File: config.mk
export PLATFORM = ihp-sg13g2
export DESIGN_NAME = bcd_display_driver
export DESIGN_NICKNAME = d
export VERILOG_FILES = /design/src/rtl/bcd_display_driver.sv
export SDC_FILE = /design/constraint.sdc
export NUM_CORES = 1
export LEC_CHECK = 0
export BUFFER_PORTS_ARGS = -buffer_cell sg13g2_buf_2
export CAP_MARGIN = 20
export CORE_UTILIZATION = 40
export DETAILED_ROUTE_END_ITERATION = 10
export PLACE_DENSITY = 0.56
export SYNTH_ARGS = -nofsm -noshare
export SYNTH_HDL_FRONTEND = slang
export SYNTH_SLANG_ARGS = --single-unit
File: constraint.sdc
create_clock -name clk -period 2.35 [get_ports clk]
set_input_delay 0.47 -clock clk [delete_from_list [all_inputs] [get_ports clk]]
set_output_delay 0.47 -clock clk [all_outputs]
set_load 0.005 [all_outputs]
File: src/rtl/bcd_display_driver.sv
// bcd_display_driver: captures a print strobe, converts the value to BCD by
// double-dabble, and scans a blanked 4-digit 7-segment display.
module bcd_display_driver #(
    parameter int REFRESH_DIV    = 100000,
    parameter bit SEG_ACTIVE_LOW = 1
) (
    input  logic       clk,
    input  logic       rst,
    input  logic       print_n,
    input  logic [7:0] value,
    output logic [6:0] seg,
    output logic       dp,
    output logic [3:0] an,
    output logic       busy,
    output logic       overrun
);
    localparam int CW = (REFRESH_DIV > 2) ? $clog2(REFRESH_DIV) : 1;
    localparam logic [6:0] SEG_LUT [16] = '{
        7'h40, 7'h79, 7'h24, 7'h30, 7'h19, 7'h12, 7'h02, 7'h78,
        7'h00, 7'h10, 7'h7F, 7'h7F, 7'h7F, 7'h7F, 7'h7F, 7'h7F
    };

    typedef enum logic [1:0] {IDLE, CONV, LOAD} state_t;

    state_t          state, state_nxt;
    logic            prev_n, capture, load;
    logic [19:0]     sr, adj;
    logic [2:0]      cnt;
    logic [3:0]      hund, tens, ones, dig;
    logic            loaded, blank;
    logic [CW-1:0]   scan;
    logic [1:0]      idx;
    logic [6:0]      seg_q, code;
    logic [3:0]      an_q;

    function automatic logic [3:0] nib(input logic [3:0] n);
        return (n >= 4'd5) ? n + 4'd3 : n;
    endfunction

    assign capture = !print_n && prev_n;

    always_ff @(posedge clk) begin
        if (rst) state <= IDLE;
        else     state <= state_nxt;
    end

    always_comb begin
        state_nxt = (state == IDLE && capture)      ? CONV :
                    (state == CONV && cnt == 3'd7)  ? LOAD :
                    (state == LOAD)                 ? IDLE : state;
    end

    always_comb begin
        busy = (state != IDLE);
        load = (state == LOAD);
    end

    always_comb begin
        adj   = {nib(sr[19:16]), nib(sr[15:12]), nib(sr[11:8]), sr[7:0]};
        dig   = (idx == 2'd0) ? ones : (idx == 2'd1) ? tens : hund;
        blank = !loaded || idx == 2'd3 || (idx == 2'd2 && hund == 4'd0) ||
                (idx == 2'd1 && hund == 4'd0 && tens == 4'd0);
        code  = blank ? 7'h7F : SEG_LUT[dig];
    end

    always_ff @(posedge clk) begin
        if (rst) begin
            prev_n  <= 1'b1;
            overrun <= 1'b0;
            sr      <= '0;
            cnt     <= '0;
            hund    <= '0;
            tens    <= '0;
            ones    <= '0;
            loaded  <= 1'b0;
            scan    <= '0;
            idx     <= '0;
            seg_q   <= 7'h7F;
            an_q    <= 4'b1110;
        end else begin
            prev_n <= print_n;
            if (capture && busy) overrun <= 1'b1;
            if (capture && !busy) begin
                sr  <= {12'b0, value};
                cnt <= '0;
            end
            if (state == CONV) begin
                sr  <= adj << 1;
                cnt <= cnt + 3'd1;
            end
            if (load) begin
                hund   <= sr[19:16];
                tens   <= sr[15:12];
                ones   <= sr[11:8];
                loaded <= 1'b1;
            end
            if (scan == CW'(REFRESH_DIV - 1)) begin
                scan <= '0;
                idx  <= idx + 2'd1;
            end else begin
                scan <= scan + 1'b1;
            end
            // seg and an come from the same index so they always switch together
            seg_q <= code;
            an_q  <= ~(4'b0001 << idx);
        end
    end

    assign seg = SEG_ACTIVE_LOW ? seg_q : ~seg_q;
    assign an  = SEG_ACTIVE_LOW ? an_q : ~an_q;
    assign dp  = SEG_ACTIVE_LOW;
endmodule

File: ihp-sg13g2_excerpts/config.mk
# Some lines of ihp-sg13g2/config.mk
# The design's config.mk overrides what is set with ?=.
export DONT_USE_CELLS += \
sg13g2_lgcp_1 \
sg13g2_sighold \
sg13g2_slgcp_1 \
sg13g2_dfrbp_2
export CORE_MARGIN ?= 17.5
export PLACE_DENSITY ?= 0.65
export MIN_ROUTING_LAYER    ?= Metal2
export MAX_ROUTING_LAYER    ?= Metal5
File: ihp-sg13g2_excerpts/tech.lef
# Some lines of ihp-sg13g2/lef/sg13g2_tech.lef
LAYER Metal2
  TYPE ROUTING ;
  DIRECTION VERTICAL ;
  PITCH 0.48 ;
  WIDTH 0.20 ;
END Metal2
LAYER Metal3
  TYPE ROUTING ;
  DIRECTION HORIZONTAL ;
  PITCH 0.42 ;
  WIDTH 0.20 ;
END Metal3
LAYER Metal4
  TYPE ROUTING ;
  DIRECTION VERTICAL ;
  PITCH 0.48 ;
  WIDTH 0.20 ;
END Metal4
LAYER Metal5
  TYPE ROUTING ;
  DIRECTION HORIZONTAL ;
  PITCH 0.42 ;
  WIDTH 0.20 ;
END Metal5
# Some lines of ihp-sg13g2/lef/sg13g2_stdcell.lef
SITE CoreSite
  CLASS CORE ;
  SIZE 0.48 BY 3.78 ;
END CoreSite
File: ihp-sg13g2_excerpts/setRC.tcl
# Some lines of ihp-sg13g2/setRC.tcl
# kohm/um and pF/um, for estimates until the routed wires are extracted.
set_layer_rc -layer Metal2 -resistance 2.53519E-03 -capacitance 1.69121E-04
set_layer_rc -layer Metal3 -resistance 1.54329E-03 -capacitance 1.82832E-04
set_layer_rc -layer Metal4 -resistance 6.31424E-04 -capacitance 1.66454E-04
set_layer_rc -layer Metal5 -resistance 6.84051E-04 -capacitance 8.57431E-05
set_wire_rc -signal -resistance 2.07259E-03 -capacitance 1.73072E-04
set_wire_rc -clock -resistance 2.48603E-03 -capacitance 1.44812E-04
File: ihp-sg13g2_excerpts/cells.lib
/* Excerpt of the cell library that the flow read, with its values unchanged. Cells: for some kinds
   of gate, the type with the most instances after synthesis (run 1). Some cells of the worst setup
   path after layout (run 1) are included. Delay tables are given for some arcs of that path, cut to
   the rows and columns near its slews and loads. The other tables are samples, cut to their first
   index points. Other cells, attributes and tables are omitted. */
/* ihp-sg13g2/lib/sg13g2_stdcell_typ_1p20V_25C.lib */
library (sg13g2_stdcell_typ_1p20V_25C) {
  delay_model : table_lookup;
  capacitive_load_unit (1,pf);
  leakage_power_unit : "1pW";
  time_unit : "1ns";
  voltage_unit : "1V";
  nom_temperature : 25;
  nom_voltage : 1.2;
  operating_conditions (sg13g2_stdcell_typ_1p20V_25C) {
    process : 1;
    temperature : 25;
    voltage : 1.2;
  }
  lu_table_template (TIMING_DELAY_7x7ds1) {
    variable_1 : input_net_transition;
    variable_2 : total_output_net_capacitance;
  }
  power_lut_template (passive_POWER_7x1ds1) {
    variable_1 : input_transition_time;
  }
  cell (sg13g2_a21oi_1) {
    area : 9.072;
    cell_leakage_power : 114.477;
    pin (Y) {
      direction : "output";
      function : "!((A1*A2)+B1)";
    }
    pin (A1) {
      direction : "input";
      capacitance : 0.00301392;
      rise_capacitance : 0.00298592;
      fall_capacitance : 0.00304192;
    }
    pin (A2) {
      direction : "input";
      capacitance : 0.00304949;
      rise_capacitance : 0.00309582;
      fall_capacitance : 0.00300316;
    }
    pin (B1) {
      direction : "input";
      capacitance : 0.00287829;
      rise_capacitance : 0.0029488;
      fall_capacitance : 0.00280779;
    }
  }
  cell (sg13g2_and4_2) {
    area : 16.3296;
    pin (X) {
      direction : "output";
      function : "(A*B*C*D)";
      timing () {
        related_pin : "A";
        timing_sense : positive_unate;
        timing_type : combinational;
        cell_rise (TIMING_DELAY_7x7ds1) {
          index_1 ("0.0186, 0.0966, 0.174, 0.3294");
          index_2 ("0.001, 0.0468");
          values ( \
            "0.14227, 0.241777", \
            "0.174226, 0.273951", \
            "0.202519, 0.303009", \
            "0.246947, 0.350296" \
          );
        }
      }
    }
    pin (A) {
      direction : "input";
      capacitance : 0.00237367;
      rise_capacitance : 0.00236495;
      fall_capacitance : 0.0023824;
    }
    pin (B) {
      direction : "input";
      capacitance : 0.00249258;
      rise_capacitance : 0.00253172;
      fall_capacitance : 0.00245345;
    }
    pin (C) {
      direction : "input";
      capacitance : 0.00249039;
      rise_capacitance : 0.00253879;
      fall_capacitance : 0.00244199;
    }
    pin (D) {
      direction : "input";
      capacitance : 0.0024971;
      rise_capacitance : 0.00255491;
      fall_capacitance : 0.00243929;
    }
  }
  cell (sg13g2_dfrbpq_1) {
    area : 48.9888;
    cell_leakage_power : 510.516;
    pin (Q) {
      direction : "output";
      function : "IQ";
      timing () {
        related_pin : "CLK";
        timing_sense : non_unate;
        timing_type : rising_edge;
        cell_rise (TIMING_DELAY_7x7ds1) {
          index_1 ("0.0186, 0.0966");
          index_2 ("0.001, 0.0234, 0.039");
          values ( \
            "0.156312, 0.221556, 0.264872", \
            "0.193883, 0.259702, 0.303134" \
          );
        }
      }
    }
    pin (CLK) {
      direction : "input";
      capacitance : 0.00276968;
      rise_capacitance : 0.00296935;
      fall_capacitance : 0.00253673;
      internal_power () {
        rise_power (passive_POWER_7x1ds1) {
          index_1 ("0.0186, 0.0966");
          values ( \
            "0.0110468, 0.0106605" \
          );
        }
      }
    }
    pin (D) {
      direction : "input";
      capacitance : 0.00141962;
      rise_capacitance : 0.00140953;
      fall_capacitance : 0.00142972;
    }
    pin (RESET_B) {
      direction : "input";
      capacitance : 0.00508666;
      rise_capacitance : 0.00509659;
      fall_capacitance : 0.00507838;
    }
    ff (IQ,IQN) {
      clear : "RESET_B'";
      clocked_on : "CLK";
      next_state : "D";
    }
  }
  cell (sg13g2_nand2_1) {
    area : 7.2576;
    cell_leakage_power : 81.2456;
    pin (Y) {
      direction : "output";
      function : "!(A*B)";
    }
    pin (A) {
      direction : "input";
      capacitance : 0.00288593;
      rise_capacitance : 0.00292764;
      fall_capacitance : 0.00284422;
    }
    pin (B) {
      direction : "input";
      capacitance : 0.00297812;
      rise_capacitance : 0.00309603;
      fall_capacitance : 0.0028602;
    }
  }
  cell (sg13g2_nand4_1) {
    area : 10.8864;
    pin (Y) {
      direction : "output";
      function : "!(A*B*C*D)";
      timing () {
        related_pin : "A";
        timing_sense : negative_unate;
        timing_type : combinational;
        cell_fall (TIMING_DELAY_7x7ds1) {
          index_1 ("0.0186, 0.0966, 0.174, 0.3294");
          index_2 ("0.0234, 0.039, 0.0648");
          values ( \
            "0.23621, 0.358715, 0.560983", \
            "0.269501, 0.392465, 0.595222", \
            "0.302745, 0.426483, 0.629321", \
            "0.362824, 0.492718, 0.69756" \
          );
        }
      }
    }
    pin (A) {
      direction : "input";
      capacitance : 0.00287103;
      rise_capacitance : 0.00290247;
      fall_capacitance : 0.00283958;
    }
    pin (B) {
      direction : "input";
      capacitance : 0.00301034;
      rise_capacitance : 0.00310698;
      fall_capacitance : 0.00291369;
    }
    pin (C) {
      direction : "input";
      capacitance : 0.00302907;
      rise_capacitance : 0.00313842;
      fall_capacitance : 0.00291972;
    }
    pin (D) {
      direction : "input";
      capacitance : 0.00299934;
      rise_capacitance : 0.00312127;
      fall_capacitance : 0.00287742;
    }
  }
  cell (sg13g2_nor2_1) {
    area : 7.2576;
    cell_leakage_power : 82.9235;
    pin (Y) {
      direction : "output";
      function : "!(A+B)";
      timing () {
        related_pin : "A";
        timing_sense : negative_unate;
        timing_type : combinational;
        cell_fall (TIMING_DELAY_7x7ds1) {
          index_1 ("0.174, 0.3294");
          index_2 ("0.001, 0.0234");
          values ( \
            "0.0665129, 0.158645", \
            "0.0866908, 0.21205" \
          );
        }
      }
    }
    pin (A) {
      direction : "input";
      capacitance : 0.00304068;
      rise_capacitance : 0.00301218;
      fall_capacitance : 0.00306918;
    }
    pin (B) {
      direction : "input";
      capacitance : 0.00291906;
      rise_capacitance : 0.00299277;
      fall_capacitance : 0.00284534;
    }
  }
  cell (sg13g2_o21ai_1) {
    area : 9.072;
    cell_leakage_power : 126.64;
    pin (Y) {
      direction : "output";
      function : "!((A1+A2)*B1)";
    }
    pin (A1) {
      direction : "input";
      capacitance : 0.00337155;
      rise_capacitance : 0.00346418;
      fall_capacitance : 0.00327892;
    }
    pin (A2) {
      direction : "input";
      capacitance : 0.0033406;
      rise_capacitance : 0.00352754;
      fall_capacitance : 0.00315366;
    }
    pin (B1) {
      direction : "input";
      capacitance : 0.00320963;
      rise_capacitance : 0.00329962;
      fall_capacitance : 0.00311964;
    }
  }
  cell (sg13g2_or2_1) {
    area : 9.072;
    pin (X) {
      direction : "output";
      function : "(A+B)";
      timing () {
        related_pin : "B";
        timing_sense : positive_unate;
        timing_type : combinational;
        cell_rise (TIMING_DELAY_7x7ds1) {
          index_1 ("0.0186, 0.0966");
          index_2 ("0.039, 0.0648, 0.108");
          values ( \
            "0.161141, 0.232647, 0.352077", \
            "0.196159, 0.267878, 0.387377" \
          );
        }
      }
    }
    pin (A) {
      direction : "input";
      capacitance : 0.00246875;
      rise_capacitance : 0.0024593;
      fall_capacitance : 0.00247819;
    }
    pin (B) {
      direction : "input";
      capacitance : 0.00229712;
      rise_capacitance : 0.00234896;
      fall_capacitance : 0.00224527;
    }
  }
}
# Word-level counts from Yosys, hierarchy flattened
# Memories as Yosys holds them, arrays and structs flattened. A register that Yosys moved wholly into a read port is not among the register bits.
# Index checks and enable logic that the tools add are counted.
# W data, S select, Z words.
[word_totals] register_bits=63 rom_bits=112 output_inout_bits=14 wordCells=72 n_memories=1
[op_classes] add_sub_neg=6 n_lt_le_gt_ge=3 n_eq_ne=7 shifts=1 mux=12 n_bitwise=2 n_reduce_logical=26
[memory_table] memory="(name not given)" depth=16 width=7 read_ports=1 rd_ports_with_merged_regs=1 write_ports=0 line="63" text="code = blank ? 7'h7F : SEG_LUT[dig];"
[ops] cell="$mux W20" n=2
[ops] cell="$add A17 B1 Y17 const B" n=1
[ops] cell="$eq A17 B17 Y1 const B" n=1
[ops] cell="$mux W4" n=4
[ops] cell="$ge A4 B3 Y1 const B" n=3
[ops] cell="$mux W3" n=3
[ops] cell="$add A4 B2 Y4 const B" n=2
[ops] cell="$logic_and A1 B1 Y1" n=8
[ops] cell="$logic_not A4 Y1" n=2
[ops] cell="$reduce_or A2 Y1" n=4
[ops] cell="$eq A2 B2 Y1 const B" n=3
[ops] cell="$reduce_bool A2 Y1" n=3
[ops] cell="$not A4 Y5" n=1
[ops] cell="$eq A2 B1 Y1 const B" n=2
[ops] cell="$logic_not A2 Y1" n=2
[ops] cell="$mux W2" n=2
[ops] cell="$not A4 Y4" n=1
[ops] cell="$shl A1 B2 Y4 const A" n=1
[ops] cell="$add A3 B1 Y3 const B" n=1
[ops] cell="$add A3 B2 Y3 const B" n=1
[ops] cell="$eq A3 B3 Y1 const B" n=1
[ops] cell="$logic_not A1 Y1" n=3
[ops] cell="$logic_or A1 B1 Y1" n=3
[ops] cell="$reduce_bool A3 Y1" n=1
[ops] cell="other kinds (2)" n=2

# Logic depth before layout (Yosys ltp)
# Gate-level depths: netlist (run 1).
[depth] word_depth=5 depth_mapped=7 mapped_depth_nobuf=5

# Worst setup path after synthesis (run 1)
# Ideal clock, no wire load.
[synth_timing] kind="reg-to-reg" startpoint="register scan[0]" endpoint="register scan[13]" setup_time_ns=0.120 arrival_ns=1.085 path_slack_ns=1.145 path_stages_with_launch=8 path_buffers=2 period_less_slack_ns=1.205 cell_sequence="dfrbpq_1 nand4_1 nor2_2 and4_2 or2_1 buf_8 buf_16 nor2_2"
[synth_between] elab_chain_len=2 elab_cells_between_ends=3
[synth_lines] item="from (decl)" line="31" text="logic [CW-1:0] scan;"
[synth_lines] item="from (signal assigned)" line="101" text="scan <= scan + 1'b1;"
[synth_lines] item="branches (longest 2 deep; another with $add A17 B1 Y17)"
# Parallel ways; which one is timed is not known.
# A chain may end at the register's enable or synchronous reset.

# Worst setup path after layout (run 1)
[layout_timing] startpoint="register scan[0]" endpoint="register scan[16]"
# The elaborated chain is that of the path after synthesis.

# Use of the excerpt's cells after synthesis (run 1)
[synth_cells_by_type] lib_cell="dfrbpq_1" n=70 area_um2=3429.2
[synth_cells_by_type] lib_cell="nand2_1" n=53 area_um2=384.7
[synth_cells_by_type] lib_cell="a21oi_1" n=41 area_um2=372.0
[synth_cells_by_type] lib_cell="nor2_1" n=30 area_um2=217.7
[synth_cells_by_type] lib_cell="o21ai_1" n=23 area_um2=208.7
[synth_cells_by_type] lib_cell="nand4_1" n=5 area_um2=54.4
[synth_cells_by_type] lib_cell="or2_1" n=3 area_um2=27.2
[synth_cells_by_type] lib_cell="and4_2" n=1 area_um2=16.3
[synth_cells_by_type] lib_cell="types not in the excerpt (22)" n=129 area_um2=1416.4
[synth_cells_by_type] lib_cell="all cells" n=355 area_um2=6126.5

# Cell delays on the worst setup path of the routed design (run 1)
# With extracted wires. A load is pins plus wire; the timer also models wire resistance, so a delay can differ from the table's value at that load.
[layout_path_start] kind="reg-to-reg" launch_clk_at_ns=0.3294
[layout_path_arcs] lib_cell="dfrbpq_1" pins="CLK to Q" edge_in_out="rise to rise" input_wire_delay_ns=0.0000 input_slew_ns=0.0326 fanout=5 output_load_pF=0.0258 cell_delay_ns=0.2348
[layout_path_arcs] lib_cell="nand4_1" pins="A to Y" edge_in_out="rise to fall" input_wire_delay_ns=0.0003 input_slew_ns=0.1104 fanout=5 output_load_pF=0.0294 cell_delay_ns=0.3228
[layout_path_arcs] lib_cell="nor2_2" pins="B to Y" edge_in_out="fall to rise" input_wire_delay_ns=0.0005 input_slew_ns=0.3440 fanout=4 output_load_pF=0.0188 cell_delay_ns=0.1813
[layout_path_arcs] lib_cell="and4_2" pins="A to X" edge_in_out="rise to rise" input_wire_delay_ns=0.0002 input_slew_ns=0.1535 fanout=4 output_load_pF=0.0184 cell_delay_ns=0.2329
[layout_path_arcs] lib_cell="or2_1" pins="B to X" edge_in_out="rise to rise" input_wire_delay_ns=0.0002 input_slew_ns=0.0715 fanout=8 output_load_pF=0.0437 cell_delay_ns=0.1976
[layout_path_arcs] lib_cell="buf_1" pins="A to X" edge_in_out="rise to rise" input_wire_delay_ns=0.0006 input_slew_ns=0.1821 fanout=8 output_load_pF=0.0572 cell_delay_ns=0.2662
[layout_path_arcs] lib_cell="nor2_1" pins="A to Y" edge_in_out="rise to fall" input_wire_delay_ns=0.0012 input_slew_ns=0.2375 fanout=1 output_load_pF=0.0022 cell_delay_ns=0.0802
[layout_capture] arrival_ns=1.8481 required_ns=2.5563 path_slack_ns=0.7082

==> results of run 1 <==
## through the flow
step	util	worst slack, ns	total power, W	hold WS (ns)
6_report	0.485	0.708	0.00255	0.289
5_1_grt	0.485	0.576	0.00264	0.307
4_1_cts	0.485	0.688	0.00258	0.293
3_5_place_dp	0.455	0.703	0.00170	0.283
3_3_place_gp	0.455	0.779	0.00170	0.274
2_1_floorplan	-	1.14	0.00168	0.269
## power by group
part | total, W | internal, W | switching [W]
Combinational | 0.0000715 | 0.0000214 | 0.0000501
Clock | 0.000862 | 0.000525 | 0.000336
Sequential | 0.00162 | 0.00161 | 0.00000897
Total | 0.00255 | 0.00215 | 0.000395
## cells in the mapped netlist
library cell	n
sg13g2_nor4_2	1
sg13g2_a22oi_1	18
sg13g2_inv_1	12
sg13g2_nor4_1	3
sg13g2_nand3b_1	2
sg13g2_xor2_1	8
sg13g2_and2_1	5
sg13g2_tiehi	1
sg13g2_nor2_1	30
sg13g2_a21o_1	5
sg13g2_nand2b_1	5
sg13g2_or2_1	3
sg13g2_nor3_1	7
sg13g2_nor2_2	11
sg13g2_o21ai_1	23
sg13g2_buf_1	14
sg13g2_a21oi_1	41
sg13g2_buf_8	1
sg13g2_nand2_1	53
sg13g2_nor2b_1	3
sg13g2_buf_2	1
sg13g2_mux2_1	5
sg13g2_a221oi_1	1
sg13g2_nand4_1	5
sg13g2_dfrbpq_1	70
sg13g2_and4_2	1
sg13g2_buf_16	1
sg13g2_nand3_1	11
sg13g2_xnor2_1	13
sg13g2_and4_1	1
## cells by family (layout without fill, tap and decap cells)
kind of cell    count (synthesis)  after routing  share of synthesized area
flops                          70             70                      0.560
other cells                     1             71                    0.00118
mux                             5              5                     0.0148
simple gates                  141            141                      0.195
xor+xnor                       21             21                     0.0498
buf+inv                        29             79                     0.0400
compound gates                 88             88                      0.139
## how the worst min path moves through the flow
stage | from | endpoint | slack (ns)
final | overrun | overrun | 0.29
after global placement | overrun | overrun | 0.27
after detailed placement | loaded | loaded | 0.28
after CTS | overrun | overrun | 0.29
after floorplan | overrun | overrun | 0.27
after global routing | rst | loaded | 0.31
## registers in the layout, summed over array words and instances, names as in the netlist
name     flops
sr          20
loaded       1
state        2
scan        17
overrun      1
an           4
hund         4
seg          7
cnt          3
tens         4
idx          2
ones         4
prev_n       1
## cells in the final DEF, fill, tap and decap left out
master / count
sg13g2_a22oi_1: 18
sg13g2_xnor2_1: 13
sg13g2_nand2b_1: 5
sg13g2_nor2_1: 30
sg13g2_nor3_1: 7
sg13g2_or2_1: 3
sg13g2_nand2_1: 53
sg13g2_buf_8: 16
sg13g2_nor4_2: 1
sg13g2_nand3_1: 11
sg13g2_and4_1: 1
sg13g2_a21oi_1: 41
sg13g2_o21ai_1: 23
sg13g2_a21o_1: 5
sg13g2_tiehi: 71
sg13g2_nand3b_1: 2
sg13g2_xor2_1: 8
sg13g2_and2_1: 5
sg13g2_a221oi_1: 1
sg13g2_nand4_1: 5
sg13g2_buf_1: 17
sg13g2_and4_2: 1
sg13g2_nor2b_1: 3
sg13g2_inv_1: 22
sg13g2_nor4_1: 3
sg13g2_mux2_1: 5
sg13g2_dfrbpq_1: 70
sg13g2_nor2_2: 11
sg13g2_buf_2: 23
sg13g2_buf_4: 1
## cell type report
cell class | count | area, um2
fill | 876 | 7690
sequential | 70 | 3430
multi-input combinational | 255 | 2450
tie | 71 | 515
clock buffer | 17 | 392
timing repair buffer | 40 | 332
inverter | 12 | 65.3
clock inverter | 10 | 54.4
## routing by layer
layer,vias to the layer above,part of all wire,global-route usage
Metal1,1429,-,-
Metal5,-,0,0
Metal3,50,0.45,0.0838
Metal4,0,0.019,0
Metal2,1144,0.54,0.131
## critical path: stages (launching register included)
cell and delay (ns):
sg13g2_dfrbpq_1 0.23, sg13g2_nand4_1 0.32, sg13g2_nor2_2 0.18, sg13g2_and4_2 0.23, sg13g2_or2_1 0.20, sg13g2_buf_1 0.27
sg13g2_nor2_1 0.08
==> results.md, run 1 <==
* Placer congestion estimate at 0.475
* Total DRC errors in the routed layout at 0
* Post-detail-place hpwl at approximately 6600 um
* Avg WL per Cell at roughly 19 um
* Number of DRC violations after detailed-routing iteration 0 at ~160
* Unrepaired setup endpoints after global routing: no
* Launch point of the critical path: scan[0]
* Post-CTS setup buffers at 0
* Port Buffer Count at 23
* FMAX at between 600 and 700 MHz
* Worst voltage drop across the vdd grid at ~0.0072 V
* Hold path depth at 2
* Final Hold Violating Endpoints at 0
* Worst setup endpoint: scan[16]
* Horizontal die dimension at ~160 um
* Vias per Instance at about 5.5
* Clk pin slew, worst setup/hold paths at about 0.030 ns
* Gates resized, CTS repair at 0
* Detailed-routed wire length on Metal3 at a little over 4000 um
* Fin nets at 478
* Largest fanout on the critical path at 8
* CTS buffer count at 17
* Antenna violations before repair at 0
* CTS Hold Buffers Added at 0
* Floorplan row count at 32
* Number of vias after detailed routing at between 2000 and 3000
* Number of inserted diodes at 0
* Number of max-cap violations at 0
* Power density normalized to cell area at 352 nW/um2
* Layout Area Growth over Synthesis at 18.1%
* Global-route wire length before repair at between 15000 and 20000 um
* Starting utilization of the core area at 0.411
* Critical Path Sink Type: flip-flop
* Maximum buffer depth of the clock tree at 2
* CTS H-tree lvls at 4
* Endpoint of the lowest-slack register-to-register path: scan[16]
* Clock skew after layout at between 0.004 and 0.005 ns
* Die Area at about 25000 um2
* Number of storage elements in the synthesis netlist at 70
* Fraction of layout instances using a drive strength above 1 at 0.112
* Setup-violating endpoint count in the final report at 0
* Data arrival, critical path at ~1.9 ns
* Overall track demand over capacity in global routing at 0.0523
* Share of the synthesized area in the top cell type at 0.560
* Number of ports placed on the die boundary at 25
* Mapped Area at 6130 um2
* Violated checks: max-fanout violations
* Number of distinct library cells after synthesis at 30
* Reg-to-reg slack, setup at around 0.71 ns
* Sequential share of the synthesized area at 0.560
* Drt pass-1 iters at 4
* Reg-to-reg critical path startpoint: scan[0]
* Number of placed cells counting well taps at between 400 and 500
* CTS tree: done
* Path category of the worst min-delay check: flip-flop to flip-flop
* Root Driver: sg13g2_buf_4
* Post-synthesis average cell area at approximately 17 um2
* Number of tap cells inserted at 0
* Pins over their fanout limit at 1
* Leading area contributor after synthesis: sg13g2_dfrbpq_1
* Standard cell area after detailed placement at a little under 7000 um2
* Worst-Skew Late Latency at around 0.33 ns
* Wire length on Metal4 at around 170 um
* Transition time of the tightest slew-check pin at about 0.41 ns
* Critical path type: flip-flop to flip-flop
* Final cell count without fillers at 475
* Run status: complete, but fails checks
* Setup TNS at 0 ns
* R2R depth at 6
* Vias in the first global route at 2702
* Number of instances in the synthesized netlist at ~360
* Main area contributors after synthesis: sg13g2_dfrbpq_1 (56%), sg13g2_nand2_1 (6.3%), sg13g2_a21oi_1 (6.1%)
* Residual overflow from global routing at 0
* Required @ worst endpoint at 2.56 ns
* Die height at roughly 160 um
* Static leakage at a little over 500 nW
* Largest net degree at the start of global routing at 17
* Total of warnings raised by yosys at 1
* CTS sink cnt at 70
* Final number of max-transition violations at 0
* Placeable core region at about 15000 um2
* WL final at 9070 um
* Max-Slew Margin vs Limit at 0.835
* Time the final worst path needs with I/O delays and setup at roughly 1.6 ns
* Final Cycle Share at 0.699
* Nature of the critical path startpoint: flip-flop
* Wire length on Metal2 at between 4000 and 5000 um
* Final cell area excluding filler cells at 7230 um2
* Post-route antenna net violation count at 0
Note: power is estimated with default switching activity, not from simulation.
==> inputs of run 2 (changes only) <==
==> constraint.sdc (replaced) <==
create_clock -name clk -period 1.7 [get_ports clk]
set_input_delay 0.34 -clock clk [delete_from_list [all_inputs] [get_ports clk]]
set_output_delay 0.34 -clock clk [all_outputs]
set_load 0.005 [all_outputs]
==> run 2 against run 1 <==
  * The run still ends with max-fanout violations unresolved
  * Critical path depth is the same
  * Global-route usage barely moved
  * Sequential share of layout area down 0.21 points
  * Via count up 0.80%
  * Non-clock buffer count is 3 higher
  * Register-to-register slack worse by 0.35 ns
  * Highest routed layer unchanged
==> results.md, run 2 (synthesis gave the netlist of run 1 again) <==
* Run status: complete, but fails checks
* Violated checks: max-fanout violations
* Maximum buffer depth of the clock tree at 2 (unchanged)
* Final Hold Violating Endpoints at 0 (unchanged)
* Max-Slew Margin vs Limit at 0.867 (+0.0324)
* Series of cell instances along the critical path: nand4_1 > nor2_2 > and4_2 > or2_1 > buf_2 > nor2_1
* Setup-violating endpoint count in the final report at 0 (unchanged)
* Leading cell types in the layout, fill and taps excluded: sg13g2_tiehi (71), sg13g2_dfrbpq_1 (70), sg13g2_nand2_1 (53)
* Total DRC errors in the routed layout at 0 (unchanged)
* Number of fill cells at 909 (+3.8%)
* Number of tap cells inserted at 0 (unchanged)
* Final cell utilization of the core at 0.487 (+0.00219)
* Buf/Inv on CP at 1 (unchanged)
* Most common library cell in the layout ignoring fill and taps: sg13g2_tiehi
* Layout Area Growth over Synthesis at 18.6%
* Reg-to-reg slack, setup at 0.36 ns (-0.35 ns)
* WL final at 9080 um (+0.11%)
* Post-CTS setup buffers at 0 (unchanged)
* Critical path's slowest cell: sg13g2_dfrbpq_1
* Fin nets at 481 (+0.63%)
* Fraction of layout instances using a drive strength above 1 at 0.117 (+0.00558)
* Clk pin slew, worst setup/hold paths at 0.03 ns (about the same)
* Placer congestion estimate at 0.473 (-0.42%)
* CTS H-tree lvls at 4 (unchanged)
* Setup TNS at 0 ns (unchanged)
* Static leakage at 501 nW (-1.5%)
* Critical Path Sink Type: flip-flop
* Gates resized, CTS repair at 0 (unchanged)
* Largest fanout on the critical path at 8 (unchanged)
* Number of ports placed on the die boundary at 25 (unchanged)
* Pins over their fanout limit at 1 (unchanged)
* CP top delay family: simple AND/OR/NAND/NOR gates
* Time the final worst path needs with I/O delays and setup at 1.34 ns (-0.302 ns)
* CTS buffer count at 17 (unchanged)
* Die Area at 25200 um2 (unchanged)
* Number of inserted diodes at 0 (unchanged)
* Antenna violations before repair at 0 (unchanged)
* Fraction of power consumed by sequential logic at 0.634 (about the same)
* Switch share at 0.153 (-0.00190)
* Number of max-cap violations at 0 (unchanged)
* Root Driver: sg13g2_buf_4
* FMAX at 747 MHz (+23%)
* Pint at 0.00298 W (+38%)
* Critical path type: flip-flop to flip-flop
* Floorplan row count at 32 (unchanged)
* Path category of the worst min-delay check: primary input to flip-flop
* Post-route antenna net violation count at 0 (unchanged)
* Register ranked first by flip-flop count: sr
* Flip-flop count of the largest register after layout at 20 (unchanged)
* Drt pass-1 iters at 4 (unchanged)
* Unrepaired setup endpoints after global routing: no
* Net switching power of the design at 0.000539 W (+36%)
* Number of DRC violations after detailed-routing iteration 0 at 150 (-4.5%)
* Power density normalized to cell area at 484 nW/um2 (+37%)
* Final Cycle Share at 0.788 (+0.0893)
* Vias per Instance at 5.53 (+0.17%)
* Transition time of the tightest slew-check pin at 0.333 ns (-0.0813 ns)
* Global-route wire length before repair at 15600 um (+0.41%)
* Largest net degree at the start of global routing at 17 (unchanged)
* Worst-Skew Late Latency at 0.33 ns (about the same)
* Worst voltage drop across the vdd grid at 0.0184 V (+150%)
* Nature of the critical path startpoint: flip-flop
* Data arrival, critical path at 1.56 ns (-0.29 ns)
* Required @ worst endpoint at 1.92 ns (-0.64 ns)
* Placeable core region at 14900 um2 (unchanged)
* Starting utilization of the core area at 0.411 (unchanged)
* CTS sink cnt at 70 (unchanged)
* Die height at 159 um (unchanged)
* Avg WL per Cell at 19.0 um (-0.52%)
* Port Buffer Count at 23 (unchanged)
* Overall track demand over capacity in global routing at 0.0524 (+0.0000775)
* Clk network pwr share at 0.336 (-0.002)
* Clock skew after layout at 0.00334 ns (-0.00147 ns)
* Vias in the first global route at 2751 (+1.8%)
* Residual overflow from global routing at 0 (unchanged)
* Horizontal die dimension at 159 um (unchanged)
* Number of vias after detailed routing at 2644 (+0.80%)
* Final number of max-transition violations at 0 (unchanged)
* Post-detail-place hpwl at 6670 um (+0.97%)
* CTS Hold Buffers Added at 0 (unchanged)
* Crit path largest cell delay at 0.23 ns (-0.09 ns)
* Share of power burned in combinational logic at 0.029 (about the same)
* CTS tree: done
## run 2: changes by cell type in the layout (fill, tap and decap cells not counted), sizes merged
cell | before | now
buf | 57 | 60
## run 2: area by class of cell
cell class,instances,area [um2],share of cell area
multi-input cells,255,2450,0.337
clock inverters,10,54.4,0.00749
flip-flops and latches,70,3430,0.472
tie cells,71,515,0.0709
repair buffers,43,365,0.0502
inverters,12,65.3,0.00899
clock buffers,17,392,0.0539
## run 2: power groups by stage
stage / combinational (W) / sequential, W / clock (W)
floorplan: 0.0000754 / 0.00225 / 0
global route: 0.000117 / 0.00223 / 0.00130
finish: 0.000102 / 0.00223 / 0.00118
CTS: 0.000102 / 0.00223 / 0.00123
global placement: 0.000101 / 0.00225 / 0
detailed placement: 0.000101 / 0.00226 / 0
## run 2: through the flow
step	setup slack [ns]	total power, W	instance area, um2	hold WS (ns)	instances
4_1_cts	0.304	0.00356	7270	0.167	478
5_1_grt	0.213	0.00365	7270	0.159	478
6_report	0.360	0.00352	7270	0.188	478
2_1_floorplan	0.495	0.00233	6640	0.269	425
3_3_place_gp	0.394	0.00236	6820	0.279	451
3_5_place_dp	0.321	0.00236	6820	0.278	451
## run 2: per-layer routing
layer / GRT usage / share of wire / routed length (um) / vias to the layer above
Metal1: - / - / - / 1437
Metal2: 0.134 / 0.55 / 5000 / 1185
Metal3: 0.0816 / 0.44 / 4030 / 22
Metal4: 0 / 0.0061 / 55 / 0
Metal5: 0 / 0 / 0 / -
## run 2: final timing paths
path,startpoint,to,depth (start not counted)
worst max-delay path,scan[0],scan[16],6
worst min-delay path,print_n,prev_n,2
worst max register to register,scan[0],scan[16],6
worst min register to register,overrun,overrun,2
==> inputs of run 3 (changes only) <==
--- a/config.mk
+++ b/config.mk
@@ -9,7 +9,7 @@
 export CAP_MARGIN = 20
 export CORE_UTILIZATION = 40
 export DETAILED_ROUTE_END_ITERATION = 10
-export PLACE_DENSITY = 0.56
+export PLACE_DENSITY = 0.59
 export SYNTH_ARGS = -nofsm -noshare
 export SYNTH_HDL_FRONTEND = slang
 export SYNTH_SLANG_ARGS = --single-unit
==> constraint.sdc (replaced) <==
create_clock -name clk -period 1.2 [get_ports clk]
set_input_delay 0.24 -clock clk [delete_from_list [all_inputs] [get_ports clk]]
set_output_delay 0.24 -clock clk [all_outputs]
set_load 0.005 [all_outputs]
==> run 3 against run 2 <==
  * The run still ends with max-fanout violations unresolved
  * Clock skew grew 0.00093 ns
  * Design area increased by 2.5%
  * Worst setup slack worse by 0.27 ns
  * Wire length grew 0.84%
  * Maximum frequency rose by 20%
  * Non-clock buffer count rose by 17
  * Highest routed layer unchanged
==> results.md, run 3 (synthesis gave the netlist of run 1 again) <==
* Switch share at 0.152 (-0.000910)
* Clk pin slew, worst setup/hold paths at 0.03 ns (about the same)
* Die height at 159 um (unchanged)
* Number of inserted diodes at 0 (unchanged)
* Final Cycle Share at 0.928 (+0.140)
* WL final at 9160 um (+0.84%)
* Number of vias after detailed routing at 2650 (+0.23%)
* Run status: complete, but fails checks
* Data arrival, critical path at 1.33 ns (-0.23 ns)
* CTS tree: done
* Layout Area Growth over Synthesis at 21.6%
* Avg WL per Cell at 18.5 um (-2.6%)
* Pint at 0.00423 W (+42%)
* Leading cell types in the layout, fill and taps excluded: sg13g2_tiehi (71), sg13g2_dfrbpq_1 (68), sg13g2_nand2_1 (53)
* Nature of the critical path startpoint: flip-flop
* Largest net degree at the start of global routing at 17 (unchanged)
* Placeable core region at 14900 um2 (unchanged)
* Port Buffer Count at 23 (unchanged)
* Root Driver: sg13g2_buf_4
* Most common library cell in the layout ignoring fill and taps: sg13g2_tiehi
* Global-route wire length before repair at 15600 um (-0.37%)
* Overall track demand over capacity in global routing at 0.0526 (+0.000232)
* Final number of max-transition violations at 0 (unchanged)
* Worst-Skew Late Latency at 0.33 ns (about the same)
* Unrepaired setup endpoints after global routing: no
* Number of DRC violations after detailed-routing iteration 0 at 117 (-22%)
* Clock skew after layout at 0.00427 ns (+0.000928 ns)
* Fin nets at 498 (+3.5%)
* Post-detail-place hpwl at 6920 um (+3.8%)
* FMAX at 898 MHz (+20%)
* Total DRC errors in the routed layout at 0 (unchanged)
* Net switching power of the design at 0.000761 W (+41%)
* Fraction of power consumed by sequential logic at 0.634 (about the same)
* Register ranked first by flip-flop count: sr
* Critical path type: flip-flop to flip-flop
* CTS sink cnt at 70 (unchanged)
* Die Area at 25200 um2 (unchanged)
* CTS H-tree lvls at 4 (unchanged)
* Starting utilization of the core area at 0.411 (unchanged)
* Worst voltage drop across the vdd grid at 0.0136 V (-26%)
* Flip-flop count of the largest register after layout at 20 (unchanged)
* Pre-CTS setup slack at 0.0326 ns (-0.289 ns)
* Maximum buffer depth of the clock tree at 2 (unchanged)
* CTS Hold Buffers Added at 0 (unchanged)
* Drt pass-1 iters at 4 (unchanged)
* Power density normalized to cell area at 670 nW/um2 (+38%)
* Required @ worst endpoint at 1.41 ns (-0.51 ns)
* Violated checks: max-fanout violations
* Share of power burned in combinational logic at 0.032 (+0.003)
* Setup-violating endpoint count in the final report at 0 (unchanged)
* Post-route antenna net violation count at 0 (unchanged)
* Post-route worst setup slack at 0.0868 ns (-0.274 ns)
* Vias per Instance at 5.35 (-3.2%)
* Fraction of layout instances using a drive strength above 1 at 0.139 (+0.0222)
* Residual overflow from global routing at 0 (unchanged)
* CTS buffer count at 17 (unchanged)
* Number of tap cells inserted at 0 (unchanged)
* Max-Slew Margin vs Limit at 0.907 (+0.0397)
* Transition time of the tightest slew-check pin at 0.233 ns (-0.0995 ns)
* Static leakage at 495 nW (-1.3%)
* Placer congestion estimate at 0.464 (-2.0%)
* Vias in the first global route at 2698 (-1.9%)
* Clk network pwr share at 0.334 (-0.002)
* Largest fanout on the critical path at 4 (-4)
* Number of ports placed on the die boundary at 25 (unchanged)
* Reg-to-reg slack, setup at 0.09 ns (-0.27 ns)
* Final Hold Violating Endpoints at 0 (unchanged)
* Floorplan row count at 32 (unchanged)
* Pins over their fanout limit at 1 (unchanged)
* Number of max-cap violations at 0 (unchanged)
* Setup TNS at 0 ns (unchanged)
* Critical Path Sink Type: flip-flop
* Antenna violations before repair at 0 (unchanged)
* Horizontal die dimension at 159 um (unchanged)
* Path category of the worst min-delay check: primary input to flip-flop
* Time the final worst path needs with I/O delays and setup at 1.11 ns (-0.226 ns)
run 3: power groups by stage:
stage	combinational (W)	clock, W	sequential (W)
after detailed placement	0.000158	0	0.00320
after CTS	0.000159	0.00173	0.00316
after floorplan	0.000107	0	0.00319
final	0.000160	0.00167	0.00316
after global routing	0.000184	0.00184	0.00316
after global placement	0.000155	0	0.00319
run 3: worst paths after layout:
path	from	end	cells past startpoint
max	scan[1]	scan[14]	7
min	print_n	prev_n	2
max reg2reg	scan[1]	scan[14]	7
min reg2reg	scan[0]	scan[0]	1
run 3: per-stage QoR:
stage,power (W),hold WS [ns],cell area [um2],utilization,cells
2_1_floorplan,0.00330,0.261,6640,-,425
3_3_place_gp,0.00335,0.272,6970,0.467,465
3_5_place_dp,0.00335,0.273,6980,0.468,466
4_1_cts,0.00505,0.0889,7430,0.498,493
5_1_grt,0.00519,0.0776,7450,0.499,495
6_report,0.00499,0.0996,7450,0.499,495
run 3: area by class of cell:
class                           instances  area [um2]
Fill cell                             896        7470
Timing Repair Buffer                   60         543
Clock inverter                         10        54.4
Sequential cell                        70        3430
Inverter                               12        65.3
Multi-Input combinational cell        255        2450
Tie cell                               71         515
Clock buffer                           17         392
run 3: worst max-delay path: stages, from the launching register on:
cell and delay (ns):
sg13g2_dfrbpq_1 0.21, sg13g2_nand4_1 0.12, sg13g2_buf_2 0.12, sg13g2_nor4_2 0.20, sg13g2_buf_2 0.13, sg13g2_nand2_1 0.06, sg13g2_xor2_1 0.11, sg13g2_nor2_2 0.05
run 3: repair_timing:
action / 4_1_cts / 5_1_grt
setup buffers: 0 / 2
resized for setup: 0 / 3
endpoints found under the setup margin: 0 / 19
run 3: per-layer routing:
metal | track usage | wire [um]
Metal5 | 0 | 0
Metal4 | 0 | 115
Metal3 | 0.0827 | 4110
Metal2 | 0.134 | 4940
